**config.mk**
```make
export PLATFORM = asap7
export DESIGN_NAME = regfile_burst_master_flat
export DESIGN_NICKNAME = d
export VERILOG_FILES = /design/src/rtl/regfile_burst_master_pkg.sv /design/src/rtl/regfile_burst_master_if.sv /design/src/rtl/regfile_bm_addr_gen.sv /design/src/rtl/regfile_burst_master.sv /design/src/flat_wrapper.sv
export SDC_FILE = /design/constraint.sdc
export NUM_CORES = 1
export LEC_CHECK = 0
export ABC_AREA = 1
export BUFFER_PORTS_ARGS = -buffer_cell BUFx2_ASAP7_75t_R
export CAP_MARGIN = 20
export CORE_MARGIN = 3
export CORE_UTILIZATION = 45
export CORNER = TC
export CTS_CLUSTER_DIAMETER = 20
export DETAILED_ROUTE_END_ITERATION = 10
export MAX_ROUTING_LAYER = M5
export PLACE_DENSITY = 0.86
export REMOVE_ABC_BUFFERS = 1
export SYNTH_ARGS = -nofsm -noshare
export SYNTH_HDL_FRONTEND = slang
export SYNTH_HIERARCHICAL = 1
export SYNTH_MINIMUM_KEEP_SIZE = 0
export SYNTH_SLANG_ARGS = --single-unit
```
**constraint.sdc**
```tcl
# times in ps, capacitances in fF
create_clock -name clk -period 310 [get_ports clk]
set_clock_uncertainty 15 [all_clocks]
set_input_delay 31 -clock clk [delete_from_list [all_inputs] [get_ports clk]]
set_output_delay 31 -clock clk [all_outputs]
set_load 0.5 [all_outputs]
```
**src/rtl/regfile_burst_master_pkg.sv**
```systemverilog
// Shared encodings for the register-file burst master: active-low strobe values, FSM states, defaults.
// REGFILE_BM_CLEAR_EN adds the CLR state used by clear bursts.
package regfile_burst_master_pkg;

    localparam int DEF_DATA_W = 32;
    localparam int DEF_ADDR_W = 5;

    localparam logic ENABLE_  = 1'b0;
    localparam logic DISABLE_ = 1'b1;

`ifdef REGFILE_BM_CLEAR_EN
    typedef enum logic [1:0] {
        ST_IDLE = 2'd0,
        ST_WR   = 2'd1,
        ST_RD   = 2'd2,
        ST_CLR  = 2'd3
    } state_t;
`else
    typedef enum logic [1:0] {
        ST_IDLE = 2'd0,
        ST_WR   = 2'd1,
        ST_RD   = 2'd2
    } state_t;
`endif

    // Burst length carries one extra bit so a full-depth burst (2**ADDR_W) is representable.
    function automatic int len_w(input int addr_w);
        return addr_w + 1;
    endfunction

endpackage

```
**src/rtl/regfile_burst_master_if.sv**
```systemverilog
// Command, write-stream, read-stream and register-file signals of the burst master.
// REGFILE_BM_CLEAR_EN adds cmd_clr to the command group.
interface regfile_burst_master_if #(
    parameter int DATA_W = regfile_burst_master_pkg::DEF_DATA_W,
    parameter int ADDR_W = regfile_burst_master_pkg::DEF_ADDR_W
);
    import regfile_burst_master_pkg::*;

    localparam int LEN_W = len_w(ADDR_W);

    logic              cmd_req;
    logic              cmd_ack;
    logic              cmd_rw;
    logic [ADDR_W-1:0] cmd_addr;
    logic [LEN_W-1:0]  cmd_len;
`ifdef REGFILE_BM_CLEAR_EN
    logic              cmd_clr;
`endif

    logic              wr_valid;
    logic [DATA_W-1:0] wr_data;
    logic              wr_ready;

    logic              rd_valid;
    logic [DATA_W-1:0] rd_data;
    logic              rd_ready;

    logic              busy;

    logic [ADDR_W-1:0] rf_addr;
    logic [DATA_W-1:0] rf_d_in;
    logic              rf_we_;
    logic [DATA_W-1:0] rf_d_out;

`ifdef REGFILE_BM_CLEAR_EN
    modport master (
        input  cmd_req, cmd_rw, cmd_addr, cmd_len, cmd_clr,
        input  wr_valid, wr_data, rd_ready, rf_d_out,
        output cmd_ack, wr_ready, rd_valid, rd_data, busy,
        output rf_addr, rf_d_in, rf_we_
    );
    modport slave (
        output cmd_req, cmd_rw, cmd_addr, cmd_len, cmd_clr,
        output wr_valid, wr_data, rd_ready, rf_d_out,
        input  cmd_ack, wr_ready, rd_valid, rd_data, busy,
        input  rf_addr, rf_d_in, rf_we_
    );
`else
    modport master (
        input  cmd_req, cmd_rw, cmd_addr, cmd_len,
        input  wr_valid, wr_data, rd_ready, rf_d_out,
        output cmd_ack, wr_ready, rd_valid, rd_data, busy,
        output rf_addr, rf_d_in, rf_we_
    );
    modport slave (
        output cmd_req, cmd_rw, cmd_addr, cmd_len,
        output wr_valid, wr_data, rd_ready, rf_d_out,
        input  cmd_ack, wr_ready, rd_valid, rd_data, busy,
        input  rf_addr, rf_d_in, rf_we_
    );
`endif

endinterface

```
**src/rtl/regfile_bm_addr_gen.sv**
```systemverilog
// Register-file address and remaining-word counter: load at command accept, step per word, wrap at depth.
// Address is registered; last flags the final word of the burst.
module regfile_bm_addr_gen #(
    parameter int ADDR_W = regfile_burst_master_pkg::DEF_ADDR_W
) (
    input  logic              clk,
    input  logic              reset_,
    input  logic              load,
    input  logic [ADDR_W-1:0] load_addr,
    input  logic [ADDR_W:0]   load_len,
    input  logic              step,
    output logic [ADDR_W-1:0] addr,
    output logic              last
);
    localparam logic [ADDR_W:0] DEPTH = {1'b1, {ADDR_W{1'b0}}};
    localparam logic [ADDR_W:0] ONE   = {{ADDR_W{1'b0}}, 1'b1};

    logic [ADDR_W:0] cnt;

    always_ff @(posedge clk) begin
        if (!reset_) begin
            addr <= '0;
            cnt  <= '0;
        end else if (load) begin
            addr <= load_addr;
            // Longer requests are clamped so no word is touched twice in one burst.
            cnt  <= (load_len > DEPTH) ? DEPTH : load_len;
        end else if (step) begin
            addr <= addr + 1'b1;
            cnt  <= cnt - ONE;
        end
    end

    assign last = (cnt == ONE);

endmodule

```
**src/rtl/regfile_burst_master.sv**
```systemverilog
// Burst read/write master for the single-port register file; writes 1 word/cycle, first read word 2 cycles after accept.
// wr_valid stalls writes, rd_ready stalls the one-entry read register; optional clear bursts under REGFILE_BM_CLEAR_EN.
module regfile_burst_master #(
    parameter int DATA_W = regfile_burst_master_pkg::DEF_DATA_W,
    parameter int ADDR_W = regfile_burst_master_pkg::DEF_ADDR_W
) (
    input  logic                   clk,
    input  logic                   reset_,
    regfile_burst_master_if.master bus
);
    import regfile_burst_master_pkg::*;

    localparam int LEN_W = len_w(ADDR_W);

    state_t              state;
    state_t              state_nxt;

    logic                accept;
    logic                ag_load;
    logic                ag_step;
    logic                ag_last;
    logic [ADDR_W-1:0]   ag_addr;
    logic [LEN_W-1:0]    ag_len;

    logic                rd_load;
    logic                cmd_ack_q;
    logic                rd_valid_q;
    logic [DATA_W-1:0]   rd_data_q;

    logic                wr_ready_c;
    logic                we_c;
    logic [DATA_W-1:0]   d_in_c;
    logic                clr_cmd;

    assign ag_len = bus.cmd_len;

`ifdef REGFILE_BM_CLEAR_EN
    assign clr_cmd = bus.cmd_clr;
`else
    assign clr_cmd = 1'b0;
`endif

    regfile_bm_addr_gen #(
        .ADDR_W    (ADDR_W)
    ) u_addr_gen (
        .clk       (clk),
        .reset_    (reset_),
        .load      (ag_load),
        .load_addr (bus.cmd_addr),
        .load_len  (ag_len),
        .step      (ag_step),
        .addr      (ag_addr),
        .last      (ag_last)
    );

    always_ff @(posedge clk) begin
        if (!reset_) begin
            state <= ST_IDLE;
        end else begin
            state <= state_nxt;
        end
    end

    always_comb begin
        state_nxt  = state;
        accept     = 1'b0;
        ag_load    = 1'b0;
        ag_step    = 1'b0;
        rd_load    = 1'b0;
        wr_ready_c = 1'b0;
        we_c       = DISABLE_;
        d_in_c     = '0;

        case (state)
            ST_IDLE: begin
                // cmd_ack_q blocks a second accept while the requester still holds the acked command.
                if (bus.cmd_req && !rd_valid_q && !cmd_ack_q) begin
                    accept  = 1'b1;
                    ag_load = 1'b1;
                    if (bus.cmd_len != '0) begin
                        if (clr_cmd) begin
`ifdef REGFILE_BM_CLEAR_EN
                            state_nxt = ST_CLR;
`endif
                        end else if (bus.cmd_rw) begin
                            state_nxt = ST_WR;
                        end else begin
                            state_nxt = ST_RD;
                        end
                    end
                end
            end

            ST_WR: begin
                wr_ready_c = 1'b1;
                d_in_c     = bus.wr_data;
                we_c       = bus.wr_valid ? ENABLE_ : DISABLE_;
                if (bus.wr_valid) begin
                    ag_step = 1'b1;
                    if (ag_last) begin
                        state_nxt = ST_IDLE;
                    end
                end
            end

            ST_RD: begin
                if (!rd_valid_q || bus.rd_ready) begin
                    rd_load = 1'b1;
                    ag_step = 1'b1;
                    if (ag_last) begin
                        state_nxt = ST_IDLE;
                    end
                end
            end

`ifdef REGFILE_BM_CLEAR_EN
            ST_CLR: begin
                we_c    = ENABLE_;
                ag_step = 1'b1;
                if (ag_last) begin
                    state_nxt = ST_IDLE;
                end
            end
`endif

            default: begin
                state_nxt = ST_IDLE;
            end
        endcase
    end

    always_ff @(posedge clk) begin
        if (!reset_) begin
            cmd_ack_q  <= 1'b0;
            rd_valid_q <= 1'b0;
            rd_data_q  <= '0;
        end else begin
            cmd_ack_q <= accept;
            if (rd_load) begin
                rd_data_q  <= bus.rf_d_out;
                rd_valid_q <= 1'b1;
            end else if (rd_valid_q && bus.rd_ready) begin
                rd_valid_q <= 1'b0;
            end
        end
    end

    assign bus.cmd_ack  = cmd_ack_q;
    assign bus.rd_valid = rd_valid_q;
    assign bus.rd_data  = rd_data_q;
    assign bus.busy     = (state != ST_IDLE) | rd_valid_q;
    assign bus.rf_addr  = ag_addr;
    assign bus.rf_d_in  = d_in_c;

    // The word presented during a reset cycle must not land in the register file.
    assign bus.wr_ready = wr_ready_c & reset_;
    assign bus.rf_we_   = we_c | ~reset_;

endmodule

```
**src/flat_wrapper.sv**
```systemverilog
// flat-port wrapper written by rule: the top's interface ports become plain ports
module regfile_burst_master_flat import regfile_burst_master_pkg::*;
#(
    parameter int DATA_W = regfile_burst_master_pkg::DEF_DATA_W,
    parameter int ADDR_W = regfile_burst_master_pkg::DEF_ADDR_W
)
  (clk, reset_, bus_cmd_req, bus_cmd_rw, bus_cmd_addr, bus_cmd_len, bus_wr_valid, bus_wr_data, bus_rd_ready, bus_rf_d_out, bus_cmd_ack, bus_wr_ready, bus_rd_valid, bus_rd_data, bus_busy, bus_rf_addr, bus_rf_d_in, bus_rf_we_);
  regfile_burst_master_if #(.DATA_W(DATA_W), .ADDR_W(ADDR_W)) bus_i ();
  input  logic clk;
  input  logic reset_;
  input wire logic [$bits(bus_i.cmd_req)-1:0] bus_cmd_req;
  input wire logic [$bits(bus_i.cmd_rw)-1:0] bus_cmd_rw;
  input wire logic [$bits(bus_i.cmd_addr)-1:0] bus_cmd_addr;
  input wire logic [$bits(bus_i.cmd_len)-1:0] bus_cmd_len;
  input wire logic [$bits(bus_i.wr_valid)-1:0] bus_wr_valid;
  input wire logic [$bits(bus_i.wr_data)-1:0] bus_wr_data;
  input wire logic [$bits(bus_i.rd_ready)-1:0] bus_rd_ready;
  input wire logic [$bits(bus_i.rf_d_out)-1:0] bus_rf_d_out;
  output wire logic [$bits(bus_i.cmd_ack)-1:0] bus_cmd_ack;
  output wire logic [$bits(bus_i.wr_ready)-1:0] bus_wr_ready;
  output wire logic [$bits(bus_i.rd_valid)-1:0] bus_rd_valid;
  output wire logic [$bits(bus_i.rd_data)-1:0] bus_rd_data;
  output wire logic [$bits(bus_i.busy)-1:0] bus_busy;
  output wire logic [$bits(bus_i.rf_addr)-1:0] bus_rf_addr;
  output wire logic [$bits(bus_i.rf_d_in)-1:0] bus_rf_d_in;
  output wire logic [$bits(bus_i.rf_we_)-1:0] bus_rf_we_;
  assign bus_i.cmd_req = bus_cmd_req;
  assign bus_i.cmd_rw = bus_cmd_rw;
  assign bus_i.cmd_addr = bus_cmd_addr;
  assign bus_i.cmd_len = bus_cmd_len;
  assign bus_i.wr_valid = bus_wr_valid;
  assign bus_i.wr_data = bus_wr_data;
  assign bus_i.rd_ready = bus_rd_ready;
  assign bus_i.rf_d_out = bus_rf_d_out;
  assign bus_cmd_ack = bus_i.cmd_ack;
  assign bus_wr_ready = bus_i.wr_ready;
  assign bus_rd_valid = bus_i.rd_valid;
  assign bus_rd_data = bus_i.rd_data;
  assign bus_busy = bus_i.busy;
  assign bus_rf_addr = bus_i.rf_addr;
  assign bus_rf_d_in = bus_i.rf_d_in;
  assign bus_rf_we_ = bus_i.rf_we_;
  regfile_burst_master #(.DATA_W(DATA_W), .ADDR_W(ADDR_W)) u_core (.clk(clk), .reset_(reset_), .bus(bus_i));
endmodule
```
Yosys cells after proc, flatten, opt, wreduce, memory -nomap -nowiden
Index checks and enable logic that the tools add are counted.
{"block": "totals", "elab_cells": 56, "ff_bits": 47, "inputBits": 81}
{"block": "op_classes", "n_mux": 24, "magnitude_cmp": 1, "n_addsub": 2, "eq_ne": 7, "n_bitwise": 4, "reduce_logical": 12}
{"operator": "2-to-1 mux 32 bit", "count": 1}
{"operator": "2-to-1 mux 6 bit", "count": 3}
{"operator": "2-to-1 mux 2 bit", "count": 6}
{"operator": "2-to-1 mux 1 bit", "count": 10}
{"operator": "2-to-1 mux 5 bit", "count": 2}
{"operator": "== test 6 x 1 -> 1 bit, second input constant", "count": 1}
{"operator": "> comparator 6 bit, second input constant", "count": 1}
{"operator": "inequality test 2 x 1 -> 1 bit, second input constant", "count": 3}
{"operator": "case mux 2 bit (3 select lines)", "count": 1}
{"operator": "nonzero test 2 bit", "count": 3}
{"operator": "nonzero test 6 bit", "count": 1}
{"operator": "subtractor 6 x 1 -> 6 bit, second input constant", "count": 1}
{"operator": "adder 5 x 1 -> 5 bit, second input constant", "count": 1}
{"operator": "AND reduction 4 bit", "count": 1}
{"operator": "logical AND 1 bit", "count": 3}
{"operator": "== test 2 x 1 -> 1 bit, second input constant", "count": 1}
{"operator": "== test 2 bit, second input constant", "count": 1}
{"operator": "logical NOT 1 bit", "count": 2}
{"operator": "logical NOT 2 bit", "count": 1}
{"operator": "inequality test 2 bit, second input constant", "count": 1}
{"operator": "bitwise OR 1 bit", "count": 2}
{"operator": "case mux 1 bit (2 select lines)", "count": 1}
{"operator": "bitwise AND 1 bit", "count": 1}
{"operator": "logical OR 1 bit", "count": 1}
{"operator": "NOT 1 bit", "count": 1}

Depth between registers and ports, before layout
Gate-level depths: netlist of the first run.
{"block": "depth", "word_depth": 6, "mapped_depth": 9, "mapped_depth_nobuf": 8}

By module
The synthesis of the first run kept the hierarchy.
{"module": "regfile_burst_master", "n_inst": 1, "area_per_inst_um2": 26.331, "cells_per_inst": 217}
{"module": "regfile_bm_addr_gen", "n_inst": 1, "area_per_inst_um2": 11.372, "cells_per_inst": 98}

Worst setup path after synthesis of the first run
Ideal clock, no wire load.
{"block": "synth_timing", "kind": "reg-to-reg", "start": "register u_core.state[1]", "end": "register u_core.u_addr_gen.addr[3]", "required_ps": 274.8, "arrival_ps": 239.2, "n_path_buf": 2, "slack_ps": 35.7, "stages_incl_launch_ff": 10, "path_cell_list": "DFFHQNx1 -> BUFx3 -> INVx1 -> NOR2x1 -> AO22x1 -> NOR2x2 -> BUFx6f -> AO21x1 -> AOI21x1 -> NOR2x2"}
{"block": "synth_via", "elab_chain_len": 3, "word_cells_on_any_way": 7}
{"item": "from (decl)", "line_no": "regfile_burst_master.sv:15", "source": "state_t state;"}
{"item": "from (signal assigned)", "line_no": "regfile_burst_master.sv:60", "source": "state <= state_nxt;"}
{"item": "== test 2 bit / == test 2 x 1 -> 1 bit (equally long branches)", "line_no": "regfile_burst_master.sv:74", "source": "case (state)"}
{"item": "case mux 1 bit (2 select lines) (*)", "line_no": "regfile_burst_master.sv:74"}
{"item": "via u_core.ag_step", "line_no": "regfile_burst_master.sv:20", "source": "logic ag_step;"}
{"item": "nonzero test 2 bit (no line) (*)"}
{"item": "to (signal assigned)", "line_no": "regfile_bm_addr_gen.sv:25", "source": "addr <= load_addr;"}
{"item": "to (signal assigned)", "line_no": "regfile_bm_addr_gen.sv:29", "source": "addr <= addr + 1'b1;"}
{"item": "to (decl)", "line_no": "regfile_bm_addr_gen.sv:12", "source": "output logic [ADDR_W-1:0] addr,"}
Mark *: on every way through the listed nets, which the timed path passes. The rest lies on a longest branch.
A chain may end at the register's enable or synchronous reset.

Worst setup path after layout of the first run
{"block": "layout_timing", "start": "register u_core.rd_valid_q, in the netlist u_core/bus.rd_valid", "end": "register u_core.u_addr_gen.cnt[0]"}
{"block": "layout_via", "word_cells_on_any_way": 10}
{"item": "from (decl)", "line_no": "regfile_burst_master.sv:27", "source": "logic rd_valid_q;"}
{"item": "from (signal assigned)", "line_no": "regfile_burst_master.sv:135", "source": "rd_valid_q <= 1'b0;"}
{"item": "from (signal assigned)", "line_no": "regfile_burst_master.sv:141", "source": "rd_valid_q <= 1'b1;"}
{"item": "from (signal assigned)", "line_no": "regfile_burst_master.sv:143", "source": "rd_valid_q <= 1'b0;"}
{"item": "logical NOT 1 bit", "line_no": "regfile_burst_master.sv:107", "source": "if (!rd_valid_q || bus.rd_ready) begin"}
{"item": "logical OR 1 bit", "line_no": "regfile_burst_master.sv:107"}
{"item": "2-to-1 mux 1 bit", "line_no": "regfile_burst_master.sv:107"}
{"item": "case mux 1 bit (2 select lines)", "line_no": "regfile_burst_master.sv:74"}
{"item": "via u_core.ag_step", "line_no": "regfile_burst_master.sv:20"}
{"item": "nonzero test 2 bit (no line)"}
{"item": "to (signal assigned)", "line_no": "regfile_bm_addr_gen.sv:27", "source": "cnt <= (load_len > DEPTH) ? DEPTH : load_len;"}
{"item": "to (signal assigned)", "line_no": "regfile_bm_addr_gen.sv:30", "source": "cnt <= cnt - ONE;"}
{"item": "to (decl)", "line_no": "regfile_bm_addr_gen.sv:18", "source": "logic [ADDR_W:0] cnt;"}
The timed path passes the listed nets, and every way through them passes these cells.

==> results.json, run 1 <==
{
  "crit_buf_inv": 2,
  "yosysSeqAreaShare": 0.3635,
  "crit_arrival_ps": 327,
  "dr_wl_m4_um": 195,
  "async_flop_share": 0,
  "worst_ep_required_time_ps": 341,
  "cts_buffer_depth": 2,
  "cts-buffers-inserted": 5,
  "fin_crit_sh": 0.9554,
  "fin_nets": 616,
  "cp_max_fo": 12,
  "synth_area_um2": 37.70,
  "fin_util": 0.6792,
  "clk_latency_ps": 56,
  "die_w_um": 15.15,
  "dr_wl_m3_um": 557,
  "p_per_area_mw_per_mm2": 20090,
  "switching_power_w": 0.0004447,
  "synth_area_per_cell_um2": 0.1197,
  "synth_flop_cell": "DFFHQNx1",
  "fp.coreArea_um2": 81.31,
  "n_antenna_cell": 0,
  "fp.dieH_um": 15.15,
  "p_sw_frac": 0.4007,
  "cts.reportedPaths.clkPinSlew_ps": 42,
  "final-hold-violation-count": 0,
  "max_freq_mhz": 3376,
  "wl_per_cell_um": 2.220,
  "io_pins": 155,
  "place_ws_ps": 17.15,
  "endpoint_kind": "register",
  "dr.pass1.iters": 6,
  "outcome": "completed",
  "start_util": 0.4637,
  "gp_congestion": 0.5410,
  "overflow": 0,
  "cts_tree": "built",
  "htree_levels": 2,
  "wl_mm": 1.334,
  "grt_usage": 0.08363,
  "rsz0062_at_grt": "false",
  "hp-class": "primary input to register",
  "synthDistinctLibCells": 24,
  "hpwl_mm": 1.021,
  "drt_iter0_markers": 125,
  "yosysTopAreaCell": "DFFHQNx1",
  "placed_area_um2": 49.06,
  "avgViaCountPerCell": 6.023,
  "grt_pass1_vias": 3333,
  "detail-route-antenna-nets": 0,
  "setup_viol": 0,
  "numClockSinks": 47,
  "route.detailed.drc": 0,
  "cpLargestDelayFamily": "compound AO/OA/AOI/OAI gates",
  "fp.dieArea_um2": 229.6,
  "m2_length_um": 454,
  "grt_max_degree": 65,
  "max-vdd-ir-drop_mv": 5.067,
  "yosysWarningCount": 34,
  "grt_first_pass_wirelength_mm": 1.865,
  "slowest_stage": "DFFHQNx1",
  "clkPwrFrac": 0.083,
  "total_leakage_power_nw": 50.25,
  "placement.io_buffers": 154,
  "post-synth-top-count-cell": "INVx1",
  "finalInstanceArea_um2": 55.23,
  "synth.ff_latch_count": 47,
  "drv_cap": 0,
  "vias": 3620,
  "layout_setup_ws_ps": 13.82,
  "path_common_cell": "INVx1",
  "rows": 33,
  "maxSlewViolCount": 0,
  "comb_power_share": 0.573,
  "holdWs_ps": 3.758,
  "slowest_delay_ps": 77,
  "period_minus_slack_ps": 296.2,
  "synthCells": 315,
  "worstMarginPinSlew_ps": 109.8,
  "synth_top_area_share": 0.3635,
  "synth.area.top_cells": "DFFHQNx1 (36%), NAND2x1 (11%), OA211x2 (9.9%)",
  "synth_common_cells": "INVx1 (53), DFFHQNx1 (47), NAND2x1 (47)",
  "cell_internal_pwr_w": 0.0006650,
  "relSlewSlack": 0.6569,
  "p_total_w": 0.001110,
  "path_class": "register to register",
  "crit_chain": "OR2x2, AO22x1, NOR2x2, INVx1, OA21x2, OAI21x1, INVx1",
  "drive_gt1_frac": 0.5551,
  "seqPwrFrac": 0.344,
  "syn_to_final_growth_pct": 46.48,
  "worstSetupStartpointType": "register",
  "root_buffer": "BUFx2"
}
## state kept, by name (all words and copies together), names as in the netlist
name                    cells
u_core/bus.cmd_ack          1
u_core/state                2
u_core/u_addr_gen/cnt       6
u_core/bus.rd_valid         1
u_core/bus.rd_data         32
u_core/u_addr_gen/addr      5
## layout by cell type (no fill, tap or decap), types with 3 or more instances in the layout
cell type | netlist | final
BUFx2 | 11 | 232
INVx1 | 53 | 53
NAND2x1 | 47 | 47
DFFHQNx1 | 47 | 46
AND3x1 | 40 | 40
OA211x2 | 32 | 32
AOI21x1 | 16 | 16
AO21x1 | 11 | 11
NOR2x1 | 10 | 10
OAI21x1 | 10 | 10
OA21x2 | 7 | 7
AND2x2 | 5 | 5
OR2x2 | 3 | 3
NOR2x2 | 3 | 3
NAND2x2 | 3 | 3
BUFx3 | 3 | 3
## final timing paths
| kind | slack [ps] | cells past startpoint | startpoint | endpoint |
|---|---|---|---|---|
| worst max register to register | 14 | 7 | u_core/bus.rd_valid$_SDFFE_PN0P_ | u_core/u_addr_gen/cnt[0]$_SDFFE_PN0P_ |
| worst min-delay path | 4 | 3 | bus_rf_d_out[9] | u_core/bus.rd_data[9]$_SDFFE_PN0P_ |
| worst max-delay path | 14 | 7 | u_core/bus.rd_valid$_SDFFE_PN0P_ | u_core/u_addr_gen/cnt[0]$_SDFFE_PN0P_ |
| worst min register to register | 58 | 3 | u_core/u_addr_gen/addr[1]$_SDFFE_PN0P_ | u_core/u_addr_gen/addr[1]$_SDFFE_PN0P_ |
## metal layers
| layer | global-route usage | part of all wire | vias to the layer above |
|---|---|---|---|
| M1 | - | - | 1464 |
| M2 | 0.1279 | 0.34 | 1797 |
| M3 | 0.1124 | 0.42 | 274 |
| M4 | 0.04566 | 0.15 | 85 |
| M5 | 0.03233 | 0.094 | 0 |
| M6 | - | 0 | 0 |
| M7 | - | 0 | - |
## tightest hold or removal path, cell delays in order
cell,delay (ps)
BUFx2,16
BUFx2,17
OA211x2,30
## power groups by stage
stage | clock [W] | combinational [W] | sequential (W)
floorplan | 0 | 0.000421 | 0.000397
global placement | 0 | 0.000605 | 0.000389
detailed placement | 0 | 0.000612 | 0.000391
CTS | 0.0000934 | 0.000631 | 0.000380
global route | 0.0000980 | 0.000677 | 0.000387
finish | 0.0000916 | 0.000636 | 0.000382
## area by class of cell
type | count | area, um^2
multi-input cells | 192 | 19.20
well taps | 66 | 1.925
clock buffers | 7 | 0.6853
flip-flops and latches | 47 | 13.72
inverters | 56 | 2.508
repair buffers | 233 | 17.19
fillers | 400 | 26.08
## per-stage QoR
step	setup TNS, ps	std cells
finish	0	601
detailed placement	0	520
global placement	0	520
floorplan	-3273	295
CTS	0	578
global route	0	601
## cell families (layout without fill, tap and decap cells)
group	after synthesis	in the layout	synth area share
simple gates	114	114	0.2784
compound gates	78	78	0.2309
buf+inv	76	296	0.1272
flops	47	47	0.3635
## repair_timing
action / CTS / global route
resized for setup: 1 / 3
setup endpoints to repair: 2 / 2
cloned: 0 / 0
setup buffers: 1 / 0
hold endpoints to repair: 46 / 23
hold buffers: 50 / 23
pin swaps: 0 / 0
Power figures use the tool's default switching activity.
==> inputs of run 2 (changes only) <==
- BUFFER_PORTS_ARGS: -buffer_cell BUFx2_ASAP7_75t_R -> default
- CORE_UTILIZATION: 45 -> 53
- DONT_BUFFER_PORTS: default -> 1
- PLACE_DENSITY: 0.86 -> 0.78
==> results.json, run 2 (synthesis gave the netlist of run 1 again) <==
{
  "root_buffer": "BUFx2",
  "grt_pass1_vias": 2993,
  "fp.coreArea_um2": 67.80,
  "r2r_end": "u_core/u_addr_gen/addr[1]$_SDFFE_PN0P_",
  "n_antenna_cell": 0,
  "rows": 30,
  "cts_tree": "built",
  "worstSetupStartpointType": "register",
  "setup_viol": 0,
  "m2_length_um": 420,
  "cts.reportedPaths.clkPinSlew_ps": 48,
  "wl_per_cell_um": 2.534,
  "min_from": "bus_cmd_len[4]",
  "largest_reg_flops": 32,
  "overflow": 0,
  "htree_levels": 2,
  "die_w_um": 14.43,
  "drv_cap": 0,
  "crit_buf_inv": 3,
  "rsz0062_at_grt": "false",
  "route.detailed.drc": 0,
  "dr_wl_m4_um": 185,
  "drive_gt1_frac": 0.4662,
  "grt_first_pass_wirelength_mm": 1.776,
  "p_per_area_mw_per_mm2": 22830,
  "dr_wl_m3_um": 562,
  "clk_latency_ps": 58,
  "detail-route-antenna-nets": 0,
  "layout_common_cells": "BUFx2 (136), INVx1 (52), NAND2x1 (47), DFFHQNx1 (46), AND3x1 (40)",
  "slowest_stage": "DFFHQNx1",
  "mostFrequentLayoutCell": "BUFx2",
  "hp-class": "primary input to register",
  "hold_end": "u_core/state[1]$_SDFFE_PN0P_",
  "worstMarginPinSlew_ps": 137.6,
  "outcome": "completed",
  "holdWs_ps": 2.120,
  "max-vdd-ir-drop_mv": 5.156,
  "path_class": "register to register",
  "fin_crit_sh": 0.9631,
  "grt_usage": 0.08747,
  "cpLargestDelayFamily": "buffers and inverters",
  "period_minus_slack_ps": 298.6,
  "grt_max_degree": 42,
  "fin_util": 0.7228,
  "worst_ep_required_time_ps": 341,
  "cp_num_cells": 8,
  "endpoint_kind": "register",
  "cp_max_fo": 8,
  "rrSetupSlack_ps": 11,
  "avgViaCountPerCell": 6.581,
  "drt_iter0_markers": 44,
  "r2r_cells": 8,
  "placed_cells": 362,
  "numClockSinks": 47,
  "slowest_delay_ps": 76,
  "hpwl_um": 940.8,
  "maxSlewViolCount": 0,
  "holdPathStages": 6,
  "crit_arrival_ps": 330,
  "io_pins": 155,
  "cts-buffers-inserted": 5,
  "start_util": 0.5561,
  "wl_mm": 1.277,
  "dr.pass1.iters": 4,
  "max_freq_mhz": 3349,
  "vias": 3317,
  "fp.dieH_um": 14.43,
  "placement.io_buffers": 0,
  "fin_nets": 524,
  "r2r_start": "u_core/state[0]$_SDFFE_PN0P_",
  "crit_chain": "BUFx3, AND2x2, AND2x2, BUFx3, AO21x1, OAI21x1, AOI21x1, BUFx2",
  "final_cells": 504,
  "cts_buffer_depth": 2,
  "syn_to_final_growth_pct": 29.97,
  "relSlewSlack": 0.5699,
  "final-hold-violation-count": 0,
  "gp_congestion": 0.5526,
  "fp.dieArea_um2": 208.3,
  "total_leakage_power_nw": 43.25
}
run 2: changes by cell type in the layout (fill, tap and decap cells not counted), sizes merged:
| cell | delta |
|---|---|
| CKINVDC | +1 |
| INV | +1 |
| BUF | -93 |
run 2: worst max path at each step:
stage,start,endpoint,slack (ps)
after global placement,u_core/state[1]$_SDFFE_PN0P_,u_core/u_addr_gen/cnt[0]$_SDFFE_PN0P_,18
after CTS,u_core/state[0]$_SDFFE_PN0P_,bus_rf_we_,1
after detailed placement,u_core/bus.rd_valid$_SDFFE_PN0P_,u_core/u_addr_gen/cnt[0]$_SDFFE_PN0P_,15
after floorplan,u_core/state[1]$_SDFFE_PN0P_,u_core/bus.rd_data[0]$_SDFFE_PN0P_,-86
after global routing,u_core/state[0]$_SDFFE_PN0P_,u_core/u_addr_gen/addr[1]$_SDFFE_PN0P_,0.9
final,u_core/state[0]$_SDFFE_PN0P_,u_core/u_addr_gen/addr[1]$_SDFFE_PN0P_,11
run 2: routing by layer:
layer	global-route usage	vias to the layer above	share of wire
M1	-	1281	-
M2	0.1288	1656	0.33
M3	0.1283	286	0.44
M4	0.04652	94	0.14
M5	0.02638	0	0.085
M6	-	0	0
M7	-	-	0
run 2: power breakdown:
group | leakage [nW] | switching [W] | internal [W]
combinational | 31.4 | 0.000325 | 0.000296
clock | 1.28 | 0.0000634 | 0.0000524
sequential | 10.6 | 0.0000640 | 0.000318
total | 43.3 | 0.000452 | 0.000666
run 2: per-stage QoR:
step,area (um^2),worst slack [ps],TNS [ps],power [W]
CTS,46.45,1.033,0,0.001091
detailed placement,37.89,14.50,0,0.0008964
global placement,37.89,18.06,0,0.0008891
floorplan,35.41,-86.36,-3273,0.0008171
global route,49.00,0.9156,0,0.001164
finish,49.00,11.42,0,0.001119
run 2: layout make-up:
type / count / area (um^2)
clock buffer: 6 / 0.8019
clock inverter: 2 / 0.3937
fill: 333 / 18.79
inverter: 56 / 2.537
multi-input combinational: 192 / 19.20
sequential: 47 / 13.72
tap: 60 / 1.750
timing repair buffer: 141 / 10.60
run 2: worst min-delay path, stage by stage:
cell and delay [ps]:
NOR2x1 8, NAND2x1 10, OAI21x1 13, AOI21x1 11
NAND2x1 12, AOI21x1 10
run 2: timing repair:
action	in CTS	in global routing
setup buffers	0	3
gates resized for setup	0	5
endpoints found under the setup margin	0	3
endpoints found under the hold margin	47	30
hold buffers	101	30
==> inputs of run 3 (changes only) <==
--- a/config.mk
+++ b/config.mk
@@ -18,2 +18,3 @@
 export REMOVE_ABC_BUFFERS = 1
+export SKIP_CTS_REPAIR_TIMING = 1
 export SYNTH_ARGS = -nofsm -noshare
==> constraint.sdc (replaced) <==
# times in ps, capacitances in fF
create_clock -name clk -period 310 [get_ports clk]
set_clock_uncertainty 15 [all_clocks]
set_input_delay 62 -clock clk [delete_from_list [all_inputs] [get_ports clk]]
set_output_delay 62 -clock clk [all_outputs]
set_load 0.5 [all_outputs]
==> results.json, run 3 (synthesis gave the netlist of run 1 again) <==
{
  "cts_buffer_depth": 2,
  "holdWs_ps": 2.845,
  "crit_arrival_ps": 345,
  "grt_first_pass_wirelength_mm": 1.539,
  "setup_viol": 0,
  "drt_iter0_markers": 69,
  "die_w_um": 14.43,
  "start_util": 0.5561,
  "fp.dieH_um": 14.43,
  "comb_power_share": 0.521,
  "cts.reportedPaths.clkPinSlew_ps": 44,
  "vias": 2818,
  "io_pins": 155,
  "total_leakage_power_nw": 36.34,
  "cell_internal_pwr_w": 0.0006137,
  "dr.pass1.iters": 4,
  "clkPwrFrac": 0.113,
  "htree_levels": 2,
  "p_sw_frac": 0.4059,
  "largest_reg_flops": 32,
  "layout_common_cells": "INVx1 (53), BUFx2 (48), NAND2x1 (47), DFFHQNx1 (46), AND3x1 (39)",
  "drv_cap": 0,
  "grt_pass1_vias": 2445,
  "max_freq_mhz": 3307,
  "crit_chain": "BUFx3, AND2x2, AND2x2, NOR2x2, BUFx3, AO21x1, AOI21x1, NOR2x2",
  "dr_wl_m3_um": 466,
  "seqPwrFrac": 0.366,
  "cts-buffers-inserted": 5,
  "worstMarginPinSlew_ps": 70.14,
  "dr_wl_m4_um": 158,
  "grt_usage": 0.07727,
  "fin_crit_sh": 0.9753,
  "slowest_stage": "DFFHQNx1",
  "max-vdd-ir-drop_mv": 5.604,
  "grt_max_degree": 43,
  "rows": 30,
  "wl_per_cell_um": 2.779,
  "endpoint_kind": "register",
  "fp.coreArea_um2": 67.80,
  "maxSlewViolCount": 0,
  "m2_length_um": 387,
  "path_class": "register to register",
  "slowest_delay_ps": 73,
  "drive_gt1_frac": 0.3343,
  "detail-route-antenna-nets": 0,
  "fin_nets": 436,
  "overflow": 0,
  "route.detailed.drc": 0,
  "avgViaCountPerCell": 6.774,
  "cts_tree": "built",
  "cp_max_fo": 12,
  "gp_congestion": 0.5510,
  "relSlewSlack": 0.7808,
  "worst_ep_required_time_ps": 352,
  "hpwl_um": 940.5,
  "final-hold-violation-count": 0,
  "clk_latency_ps": 57,
  "period_minus_slack_ps": 302.3,
  "placement.io_buffers": 0,
  "wl_mm": 1.156,
  "switching_power_w": 0.0004193,
  "p_per_area_mw_per_mm2": 24200,
  "mostFrequentLayoutCell": "INVx1",
  "fp.dieArea_um2": 208.3,
  "highest_layer": "M5",
  "hp-class": "primary input to register",
  "n_antenna_cell": 0,
  "setup_tns_ps": 0,
  "worstSetupStartpointType": "register",
  "root_buffer": "BUFx2",
  "syn_to_final_growth_pct": 13.19,
  "outcome": "completed",
  "numClockSinks": 47
}
[run 3: changes by cell type in the layout (fill, tap and decap cells not counted), sizes merged]
cell	delta
BUF	-87
CKINVDC	-1
[run 3: power by group through the flow]
stage               sequential [W]  clock (W)  combinational, W
detailed placement        0.000389          0          0.000510
finish                    0.000378   0.000117          0.000538
global route              0.000383   0.000124          0.000573
floorplan                 0.000397          0          0.000421
CTS                       0.000379   0.000119          0.000512
global placement          0.000387          0          0.000503
[run 3: stage by stage]
stage | setup WS (ps) | cell area, um^2 | cells | total power (W) | util
floorplan | -86.36 | 35.41 | 295 | 0.0008171 | -
global placement | 22.06 | 37.89 | 362 | 0.0008897 | 0.5589
detailed placement | 13.94 | 37.89 | 362 | 0.0008986 | 0.5589
CTS | -27.63 | 38.91 | 370 | 0.001009 | 0.5740
global route | -1.779 | 42.68 | 416 | 0.001080 | 0.6295
finish | 7.654 | 42.68 | 416 | 0.001033 | 0.6295
[run 3: final timing paths]
path,startpoint,cells after the start,to,slack [ps]
setup / recovery,u_core/state[0]$_SDFFE_PN0P_,8,u_core/u_addr_gen/addr[3]$_SDFFE_PN0P_,8
hold / removal,bus_cmd_req,2,u_core/bus.cmd_ack$_SDFF_PN0_,3
setup reg to reg,u_core/state[0]$_SDFFE_PN0P_,8,u_core/u_addr_gen/addr[3]$_SDFFE_PN0P_,8
hold reg to reg,u_core/u_addr_gen/cnt[5]$_SDFFE_PN0P_,2,u_core/u_addr_gen/cnt[5]$_SDFFE_PN0P_,56
[run 3: per-layer routing]
metal  track usage  vias up
M7               -        -
M6               -        0
M5         0.03834        0
M4         0.04578       92
M3         0.09886      232
M2          0.1134     1389
M1               -     1105
[run 3: worst max-delay path: cells and delay by family (launching register included)]
| kind | cells | cell delay [ps] |
|---|---|---|
| simple gates | 4 | 110 |
| flops | 1 | 73 |
| buf+inv | 2 | 57 |
| compound gates | 2 | 47 |
[run 3: cell type report]
| type | instances | area [um^2] |
|---|---|---|
| clock buffer | 7 | 0.9185 |
| clock inverter | 1 | 0.1021 |
| fill | 327 | 25.12 |
| inverter | 56 | 2.508 |
| multi-input combinational | 192 | 19.32 |
| sequential | 47 | 13.72 |
| tap | 60 | 1.750 |
| timing repair buffer | 53 | 4.359 |
